$ cat src/rtl/bram_copy_engine.sv
// Block-copy initiator for a dual-port BRAM.
// Reads a run of words through port A and writes them through port B at one word per clock.
module bram_copy_engine #(
    parameter int DATA_WIDTH = 16,
    parameter int ADDR_WIDTH = 10
) (
    input  logic                  I_CLK,
    input  logic                  I_RESET,
    input  logic                  I_START,
    input  logic [ADDR_WIDTH-1:0] I_SRC_ADDR,
    input  logic [ADDR_WIDTH-1:0] I_DST_ADDR,
    input  logic [ADDR_WIDTH:0]   I_LENGTH,
    output logic                  O_BUSY,
    output logic                  O_DONE,
    output logic [ADDR_WIDTH:0]   O_COUNT,
    output logic [ADDR_WIDTH-1:0] O_ADDRESS_A,
    input  logic [DATA_WIDTH-1:0] I_DATA_A,
    output logic [ADDR_WIDTH-1:0] O_ADDRESS_B,
    output logic [DATA_WIDTH-1:0] O_DATA_B,
    output logic                  O_WRITE_ENABLE_B
);

    typedef enum logic [1:0] {IDLE, RUN, DRAIN, FINISH} state_t;

    localparam logic [ADDR_WIDTH:0] MAX_LEN = {1'b1, {ADDR_WIDTH{1'b0}}};
    localparam logic [ADDR_WIDTH:0] ONE     = (ADDR_WIDTH + 1)'(1);

    state_t                state;
    logic [ADDR_WIDTH-1:0] src;
    logic [ADDR_WIDTH-1:0] dst;
    logic [ADDR_WIDTH:0]   len;
    logic [ADDR_WIDTH:0]   rd_cnt;
    logic [ADDR_WIDTH:0]   wr_cnt;
    logic                  rd_valid;
    logic [ADDR_WIDTH:0]   len_clamped;
    logic [ADDR_WIDTH:0]   rd_next;
    logic [ADDR_WIDTH:0]   wr_next;

    assign len_clamped = (I_LENGTH > MAX_LEN) ? MAX_LEN : I_LENGTH;
    assign rd_next     = rd_cnt + ONE;
    assign wr_next     = wr_cnt + ONE;

    // rd_valid marks that port A captured an address on the previous edge,
    // so I_DATA_A holds a word that must be forwarded to port B on this edge.
    always_ff @(posedge I_CLK or posedge I_RESET) begin
        if (I_RESET) begin
            state            <= IDLE;
            src              <= '0;
            dst              <= '0;
            len              <= '0;
            rd_cnt           <= '0;
            wr_cnt           <= '0;
            rd_valid         <= 1'b0;
            O_BUSY           <= 1'b0;
            O_DONE           <= 1'b0;
            O_COUNT          <= '0;
            O_ADDRESS_A      <= '0;
            O_ADDRESS_B      <= '0;
            O_DATA_B         <= '0;
            O_WRITE_ENABLE_B <= 1'b0;
        end else begin
            rd_valid <= 1'b0;
            O_DONE   <= 1'b0;

            if (rd_valid) begin
                O_DATA_B         <= I_DATA_A;
                O_ADDRESS_B      <= dst + wr_cnt[ADDR_WIDTH-1:0];
                O_WRITE_ENABLE_B <= 1'b1;
                wr_cnt           <= wr_next;
            end else begin
                O_WRITE_ENABLE_B <= 1'b0;
            end

            if (O_WRITE_ENABLE_B) begin
                O_COUNT <= O_COUNT + ONE;
            end

            case (state)
                IDLE: begin
                    if (I_START) begin
                        src         <= I_SRC_ADDR;
                        dst         <= I_DST_ADDR;
                        len         <= len_clamped;
                        rd_cnt      <= '0;
                        wr_cnt      <= '0;
                        O_COUNT     <= '0;
                        O_BUSY      <= 1'b1;
                        O_ADDRESS_A <= I_SRC_ADDR;
                        state       <= (len_clamped == '0) ? FINISH : RUN;
                    end
                end
                RUN: begin
                    rd_valid <= 1'b1;
                    rd_cnt   <= rd_next;
                    // The read address holds on the last word rather than running ahead.
                    if (rd_next == len) begin
                        state <= DRAIN;
                    end else begin
                        O_ADDRESS_A <= src + rd_next[ADDR_WIDTH-1:0];
                    end
                end
                DRAIN: begin
                    if (rd_valid && wr_next == len) begin
                        state <= FINISH;
                    end
                end
                FINISH: begin
                    O_DONE <= 1'b1;
                    O_BUSY <= 1'b0;
                    state  <= IDLE;
                end
                default: state <= IDLE;
            endcase
        end
    end

endmodule

$ cat config.mk
export PLATFORM = asap7
export DESIGN_NAME = bram_copy_engine
export DESIGN_NICKNAME = d
export VERILOG_FILES = /design/src/rtl/bram_copy_engine.sv
export SDC_FILE = /design/constraint.sdc
export NUM_CORES = 1
export LEC_CHECK = 0
export BUFFER_PORTS_ARGS = -buffer_cell BUFx2_ASAP7_75t_R
export CORE_UTILIZATION = 30
export CORNER = TC
export CTS_CLUSTER_SIZE = 16
export DETAILED_ROUTE_END_ITERATION = 7
export SYNTH_ARGS = -nofsm -noshare
export SYNTH_HDL_FRONTEND = slang
export SYNTH_SLANG_ARGS = --single-unit
$ cat constraint.sdc
# times in ps, capacitances in fF
create_clock -name I_CLK -period 600 [get_ports I_CLK]
set_input_delay 30 -clock I_CLK [delete_from_list [all_inputs] [get_ports I_CLK]]
set_output_delay 30 -clock I_CLK [all_outputs]
set_load 0.5 [all_outputs]
---- Yosys cells after proc, flatten, opt, wreduce, memory -nomap -nowiden ----
Index checks and enable logic that the tools add are counted.
storage, ports and cells
  flip-flop bits (word level) ............. 106
  latch bits .............................. 0
  RAM bits ................................ 0
  memory bits (read-only) ................. 0
  output and inout port bits .............. 50
  logic and storage cells ................. 61
  memories kept ........................... 0
cells by class
  add/subtract/negate cells ............... 5
  $mul .................................... 0
  div/mod/pow operators ................... 0
  order comparisons ....................... 1
  equality and inequality tests ........... 9
  shift-type cells ........................ 0
  muxes and demuxes ....................... 22
  bitwise operators ....................... 0
  reduce and logical (&&, ||, !) cells .... 10
operators with widths
  operator                                                               number
  11-bit two-way mux                                                     8
  11-bit by 1-bit adder with 11-bit output, second input constant        3
  11-bit equality test                                                   2
  11-bit one-hot mux with 2 select lines                                 1
  10-bit adder                                                           2
  10-bit two-way mux                                                     2
  10-bit one-hot mux with 2 select lines                                 1
  11-bit greater-than comparator, second input constant                  1
  11-bit logical NOT                                                     1
  2-bit two-way mux                                                      4
  2-bit != test, second input constant                                   4
  2-bit one-hot mux with 4 select lines                                  1
  2-bit AND reduction                                                    3
  3-bit AND reduction                                                    2
  2-bit equality test, second input constant                             2
  1-bit two-way mux                                                      4
  2-bit nonzero test                                                     2
  2-bit by 1-bit equality test with 1-bit output, second input constant  1
  2-bit logical NOT                                                      1
  1-bit one-hot mux with 2 select lines                                  1
  1-bit logical AND                                                      1

---- Logic depth before layout (Yosys ltp) ----
Gate-level depths: netlist of the first run.
  depth in word-level cells ............... 6
  mapped depth ............................ 15
  mapped depth without buffers ............ 14

---- Worst setup path after synthesis of the first run ----
Ideal clock, no wire load.
  path type ............................... flip-flop to flip-flop
  start point ............................. reg rd_cnt[0]
  end point ............................... reg O_ADDRESS_A[8]
  data arrival time ....................... 490.2 ps
  slack ................................... 101.4 ps
  stages on the path, launching flop included .. 16
  buffers on the path ..................... 1
  period minus slack after synthesis ...... 498.6 ps
  cells stage by stage .................... DFFASRHQNx1 -> BUFx2 -> INVx1 -> OR2x2 -> FAx1 -> INVx1 -> FAx1 -> FAx1 -> AO32x1 -> INVx1 -> AND5x1 -> OA211x2 -> AO221x1 -> XNOR2x2 -> AO21x1 -> OA21x2
on the way
  word-level cells in the longest chain between the ends .. 4
  elaborated cells on any way between the ends .. 7
ends and longest elaborated chain
  what                                                                                  RTL line  source
  start, declared                                                                       32        logic [ADDR_WIDTH:0] rd_cnt;
  start signal, assigned                                                                94        rd_cnt <= rd_next;
  11-bit by 1-bit adder with 11-bit output *                                            40        assign rd_next = rd_cnt + ONE;
  10-bit adder / 11-bit equality test (equally long branches)                           99, 96
  10-bit two-way mux / 2-bit != test (equally long branches)                            -
  10-bit one-hot mux with 2 select lines / 3-bit AND reduction (equally long branches)  -
  end signal, assigned                                                                  99        O_ADDRESS_A <= src + rd_next[ADDR_WIDTH-1:0];
  end, declared                                                                         16        output logic [ADDR_WIDTH-1:0] O_ADDRESS_A,
Mark *: on every way between the ends. The rest lies on a longest branch, timed or not. The select of a mux whose other input is x is not followed.
A chain may end at the register's enable or synchronous reset.

---- Final worst setup path of the first run ----
Same ends and word-level chain as after synthesis.

==> results_dict.tcl, run 1 <==
set metrics [dict create \
    status "finished, violations left" \
    violations "negative hold slack" \
    timing.rr.start "rd_cnt[0]" \
    final_nets 970 \
    rsz0062_at_grt "false" \
    first_iter_violations 120 \
    setup_viol 0 \
    areaGrowthSynthToFinish_pct 21.8 \
    crit_path_max_fanout 11 \
    gp_congestion 0.565 \
    insertion_delay_ps 69 \
    fin_skew_ps 5.68 \
    vias_per_cell 6.28 \
    p_leak_nw 77.1 \
    synth_area_um2 92.2 \
    diodes 0 \
    dp_cells 947 \
    max_slew_margin_pct 27.2 \
    seq_area_frac_synth_pct 43.6 \
    finalNonFillerCells 1046 \
    synthCells 650 \
    ys.flop_type "DFFASRHQNx1" \
    power_mw 1.12 \
    layout_common_cells "BUFx2, DFFASRHQNx1, TIEHIx1, INVx1, AO21x1" \
    yosys.area.top_type "DFFASRHQNx1" \
    die_w_um 19.5 \
    yosysWarnings 1 \
    clock_sinks 106 \
    core_area_um2 302 \
    crit_chain "INVx1 > OR2x2 > FAx1 > INVx1 > FAx1 > FAx1 > AO32x1 > INVx1 > AND5x1 > OA211x2 > AO221x1 > XNOR2x2 > AO21x1 > OA21x2" \
    crit_required_ps 664 \
    async_flop_share_pct 100 \
    fillCellCount 1503 \
    clockBufferDepth 2 \
    slowest_stage "DFFASRHQNx1" \
    rows 64 \
    numCtsBuffers 9 \
    htree_num_levels 3 \
    drive_gt1_share_pct 40.5 \
    path_class "reg -> reg" \
    p_per_area_mw_per_mm2 9950 \
    grt_pass1_vias 6089 \
    clockRootBuffer "BUFx4" \
    port_buffers 99 \
    cp.arrival_ps 609 \
    max_stage_delay_ps 97 \
    seq_area_um2 40.2 \
    max_freq_ghz 1.83 \
    finalCritPeriodShare_pct 90.8 \
    vias 6574 \
    endpoint_kind "flip-flop" \
    multi_input_area_um2 44.4 \
    cts.repair.resized 0 \
    setup_tns_ps 0 \
    worstRegToRegCells 14 \
    io_pins 100 \
    ff2ff_setup_slack_ps 55 \
    wl_per_cell_um 1.84 \
    start_util_pct 30.5 \
    drt-total-wl_um 1920 \
    synth.area.top_cells "DFFASRHQNx1, XNOR2x2, AO21x1" \
    path_clk_slew_ps 29 \
    die_area_um2 382 \
    tightest_slew_ps 233 \
    vdd_drop_max_v 0.00210 \
    grt_max_degree 66 \
    cts_tree "done" \
    whs_ps -8.58 \
    synth_top_area_share_pct 43.6 \
    track_usage_pct 6.20 \
    cap_violations 0 \
    overflow 0 \
    dp_hpwl_um 1340 \
    layout_commonest_cell "BUFx2" \
    drc 0 \
    detail-route-antenna-nets 0 \
    die-height_um 19.5 \
    grt_pass1_wl_um 3050 \
    synth_cell_types 39 \
    report.final.slew_viol_count 0 \
    startpoint "rd_cnt[0]" \
    firstDrtPassIters 4 \
    period_minus_slack_ps 545 \
    worstSetupStartpointType "flip-flop" \
    synth-seq-cells 106 \
    avgSynthCellArea_um2 0.142 \
    hp-class "in -> async" \
    hold_viol_final 5 \
]
[layer usage]
layer	GRT usage [%]	vias up	routed length, um
M4	1.49	77	123
M7	0	-	0
M2	14.5	3682	780
M6	0	0	0
M1	-	2530	-
M3	12.3	285	942
M5	1.97	0	74
[worst paths after layout]
| check | end |
|---|---|
| worst max register to register | O_ADDRESS_A[8] |
| worst min-delay path | O_DONE |
| worst max-delay path | O_ADDRESS_A[8] |
| max in group asynchronous | len[2] |
| min in group I_CLK | len[3] |
| worst min register to register | O_BUSY |
[timing repair]
| item | 4_1_cts | 5_1_grt |
|---|---|---|
| hold buffers | 84 | 0 |
| endpoints found under the hold margin | 51 | 0 |
| setup buffers | 0 | 0 |
[flip-flops by register name, indices dropped and copies added (netlist names), 2 cells and up]
signal       flops
O_ADDRESS_B     10
wr_cnt          11
src             10
O_ADDRESS_A     10
rd_cnt          11
state            2
len             11
O_COUNT         11
O_DATA_B        16
dst             10
[power by group]
part / internal (mW) / leakage [nW] / switching, mW / total, mW
Sequential: 0.305 / 17.7 / 0.0753 / 0.381
Clock: 0.0441 / 2.02 / 0.0700 / 0.114
Combinational: 0.341 / 57.4 / 0.282 / 0.623
Total: 0.690 / 77.1 / 0.427 / 1.12
[critical path: cells and delay by family, from the launching register on]
family	cells	cell delay [ps]
adder cells (fa/ha/maj)	3	119
XOR/XNOR	1	35
AO/OA/AOI/OAI	5	141
AND/OR/NAND/NOR	2	85
flip-flops	1	97
buffers and inverters	3	62
[stage by stage]
stage | hold slack (ps) | setup WS [ps] | instance area (um2) | utilization (%)
4_1_cts | 1.93 | 56.9 | 112 | 37.2
5_1_grt | 1.40 | 37.7 | 112 | 37.2
3_3_place_gp | 53.7 | 67.6 | 105 | 34.6
6_report | -8.58 | 54.9 | 112 | 37.2
2_1_floorplan | 36.3 | 101 | 96.8 | -
3_5_place_dp | 53.9 | 61.4 | 105 | 34.6
[logic make-up (layout without fill, tap and decap cells)]
group	count (synthesis)	count (layout)	synth area share [%]
simple gates	208	208	20.3
compound gates	137	137	15.8
buf+inv	129	292	8.28
flops	106	106	43.6
xor+xnor	52	52	9.06
fa+ha+maj	17	17	2.89
other cells	1	106	0.0474
[cell type report]
| type | count | area share (%) |
|---|---|---|
| Tap cell | 128 | 3.32 |
| Tie cell | 106 | 4.13 |
| Inverter | 89 | 3.49 |
| Clock buffer | 12 | 1.22 |
| Sequential cell | 106 | 35.8 |
| Timing Repair Buffer | 188 | 12.3 |
| Clock inverter | 3 | 0.247 |
| Multi-Input combinational cell | 414 | 39.5 |
[cell usage after synthesis (all sizes together) (2+ instances only)]
library cell	number
AND2	32
AND3	37
AO21	49
AO22	2
AO221	3
AO32	2
AOI21	8
AOI22	2
BUF	40
DFFASRHQN	106
FA	6
INV	89
MAJ	11
NAND2	48
NOR2	17
OA21	42
OA211	5
OA22	3
OAI21	11
OAI22	7
OR2	20
OR3	34
OR4	10
OR5	7
XNOR2	37
XOR2	15
(Power assumes the default switching activity.)
==> run 2, diff against run 1 <==
--- a/config.mk
+++ b/config.mk
@@ -10,6 +10,7 @@
 export CORNER = TC
 export CTS_CLUSTER_SIZE = 16
 export DETAILED_ROUTE_END_ITERATION = 7
+export MAX_ROUTING_LAYER = M5
 export SYNTH_ARGS = -nofsm -noshare
 export SYNTH_HDL_FRONTEND = slang
 export SYNTH_SLANG_ARGS = --single-unit
==> run 2 against run 1 <==
Effect of this change:
- the flow now finishes without violations
- first-iteration DRC count down 17%
- via count down 0.12%
- die area unchanged
- sequential share of layout area down 0.065 points
- worst hold slack better by 17 ps
- critical path depth unchanged
- global-route usage up 1.9 points
- non-clock buffer count up 1
- design area up 0.18%
- count of clock-buffer cells in the layout unchanged
- critical path type unchanged
- critical endpoint unchanged
- largest power group unchanged
==> results_dict.tcl, run 2 (synthesized netlist as in run 1, its figures left out) <==
set metrics [dict create \
    endpoint_kind "flip-flop" \
    routed-wl-m3_um 936 \
    rsz0062_at_grt "false" \
    drt-m2-wl_um 783 \
    die_area_um2 382 \
    max_freq_ghz 1.84 \
    diodes 0 \
    crit_chain "INVx1 > OR2x2 > FAx1 > INVx1 > FAx1 > FAx1 > AO32x1 > INVx1 > AND5x1 > OA211x2 > AO221x1 > XNOR2x2 > AO21x1 > OA21x2" \
    setup_viol 0 \
    worstSetupStartpointType "flip-flop" \
    seqPwrFrac_pct 33.9 \
    top_register "O_DATA_B" \
    htree_num_levels 3 \
    cellInternalPower_uw 692 \
    cp.arrival_ps 610 \
    ff2ff_setup_slack_ps 56 \
    clock_sinks 106 \
    cts_setup_buffers 0 \
    hp-class "in -> reg" \
    status "completed" \
    overflow 0 \
    p_per_area_mw_per_mm2 9970 \
    path_class "reg -> reg" \
    layout_common_cells "BUFx2, DFFASRHQNx1, TIEHIx1, INVx1, AO21x1" \
    drt-total-wl_um 1900 \
    insertion_delay_ps 70 \
    grt_max_degree 66 \
    first_iter_violations 100 \
    clock_power_share_pct 10.6 \
    clockBufferDepth 2 \
    final_area_um2 113 \
    die-height_um 19.5 \
    firstDrtPassIters 4 \
    min_from "I_LENGTH[3]" \
    drive_gt1_share_pct 40.7 \
    crit_path_max_fanout 11 \
    areaGrowthSynthToFinish_pct 22.0 \
    grt_pass1_vias 6252 \
    power.switching_uw 431 \
    io_pins 100 \
    core_area_um2 302 \
    fin_skew_ps 5.67 \
    final_nets 971 \
    timing.rr.start "rd_cnt[0]" \
    dp_hpwl_um 1330 \
    gp_congestion 0.611 \
    setup_tns_ps 0 \
    start_util_pct 30.5 \
    max_stage_delay_ps 97 \
    hold_viol_final 0 \
    wl_per_cell_um 1.81 \
    port_buffers 99 \
    p_leak_nw 77.4 \
    detail-route-antenna-nets 0 \
    p_comb_share_pct 55.5 \
    vdd_drop_max_v 0.00203 \
    vias 6566 \
    drc 0 \
    dr.max_layer_used "M5" \
    vias_per_cell 6.27 \
    m4WireLength_um 106 \
    numCtsBuffers 9 \
    period_minus_slack_ps 544 \
    placedInstanceArea_um2 105 \
    tightest_slew_ps 225 \
    crit_required_ps 666 \
    cap_violations 0 \
    layout_commonest_cell "BUFx2" \
    rows 64 \
    max_slew_margin_pct 29.7 \
    cts_tree "done" \
    grt_pass1_wl_um 3090 \
    switching_share_pct 38.4 \
    path_clk_slew_ps 33 \
    slowest_stage "DFFASRHQNx1" \
    largest_reg_flops 16 \
    finalCritPeriodShare_pct 90.7 \
    track_usage_pct 8.13 \
    clockRootBuffer "BUFx4" \
    report.final.slew_viol_count 0 \
    startpoint "rd_cnt[0]" \
    die_w_um 19.5 \
]
## run 2: cell count changes in the layout (fill, tap and decap cells not counted), sizes merged
cell	previous run	this run
BUF	200	201
INV	92	93
## run 2: stage by stage
step / power, mW / setup slack, ps / std cells / hold slack (ps) / util (%)
global placement: 0.998 / 67.5 / 947 / 53.7 / 34.6
finish: 1.12 / 55.6 / 1048 / 8.05 / 37.2
CTS: 1.13 / 55.9 / 1047 / 0.534 / 37.2
detailed placement: 1.00 / 60.8 / 947 / 53.8 / 34.6
global route: 1.17 / 38.6 / 1048 / 3.06 / 37.2
floorplan: 0.914 / 101 / 755 / 36.3 / -
## run 2: power groups by stage
stage / Combinational (mW) / Clock [mW] / Sequential (mW)
2_1_floorplan: 0.549 / 0 / 0.364
3_3_place_gp: 0.611 / 0 / 0.387
3_5_place_dp: 0.614 / 0 / 0.387
4_1_cts: 0.626 / 0.122 / 0.381
5_1_grt: 0.659 / 0.128 / 0.386
6_report: 0.623 / 0.119 / 0.380
## run 2: final timing paths
kind / end / cells after the start
worst max-delay path: O_ADDRESS_A[8] / 14
worst min register to register: O_BUSY / 1
worst min-delay path: len[3] / 4
max in group asynchronous: len[2] / 4
worst max register to register: O_ADDRESS_A[8] / 14
min in group asynchronous: dst[9] / 3
## run 2: cell type report
cell class	instances	area [um2]
fill	1482	190
multi-input combinational	414	44.4
sequential	106	40.2
timing repair buffer	189	13.9
tie	106	4.64
inverter	89	3.92
tap	128	3.73
clock buffer	12	1.37
clock inverter	4	0.408
## run 2: timing repair
| item | 4_1_cts | 5_1_grt |
|---|---|---|
| resized for setup | 0 | 0 |
| hold buffers | 84 | 1 |
| hold endpoints to repair | 51 | 1 |
## run 2: routing by layer
metal / vias to the layer above / GRT usage [%]
M7: - / -
M6: 0 / -
M5: 0 / 1.98
M2: 3681 / 14.3
M3: 272 / 12.6
M4: 80 / 1.60
M1: 2533 / -
## run 2: critical path, delay by kind of cell (launching register included)
kind,cells,cell delay [ps]
AOI/OAI and AO/OA,5,140
adders and majority gates,3,120
buffers and inverters,3,63
xor gates and xnor gates,1,35
and+or+nand+nor,2,85
DFF,1,97
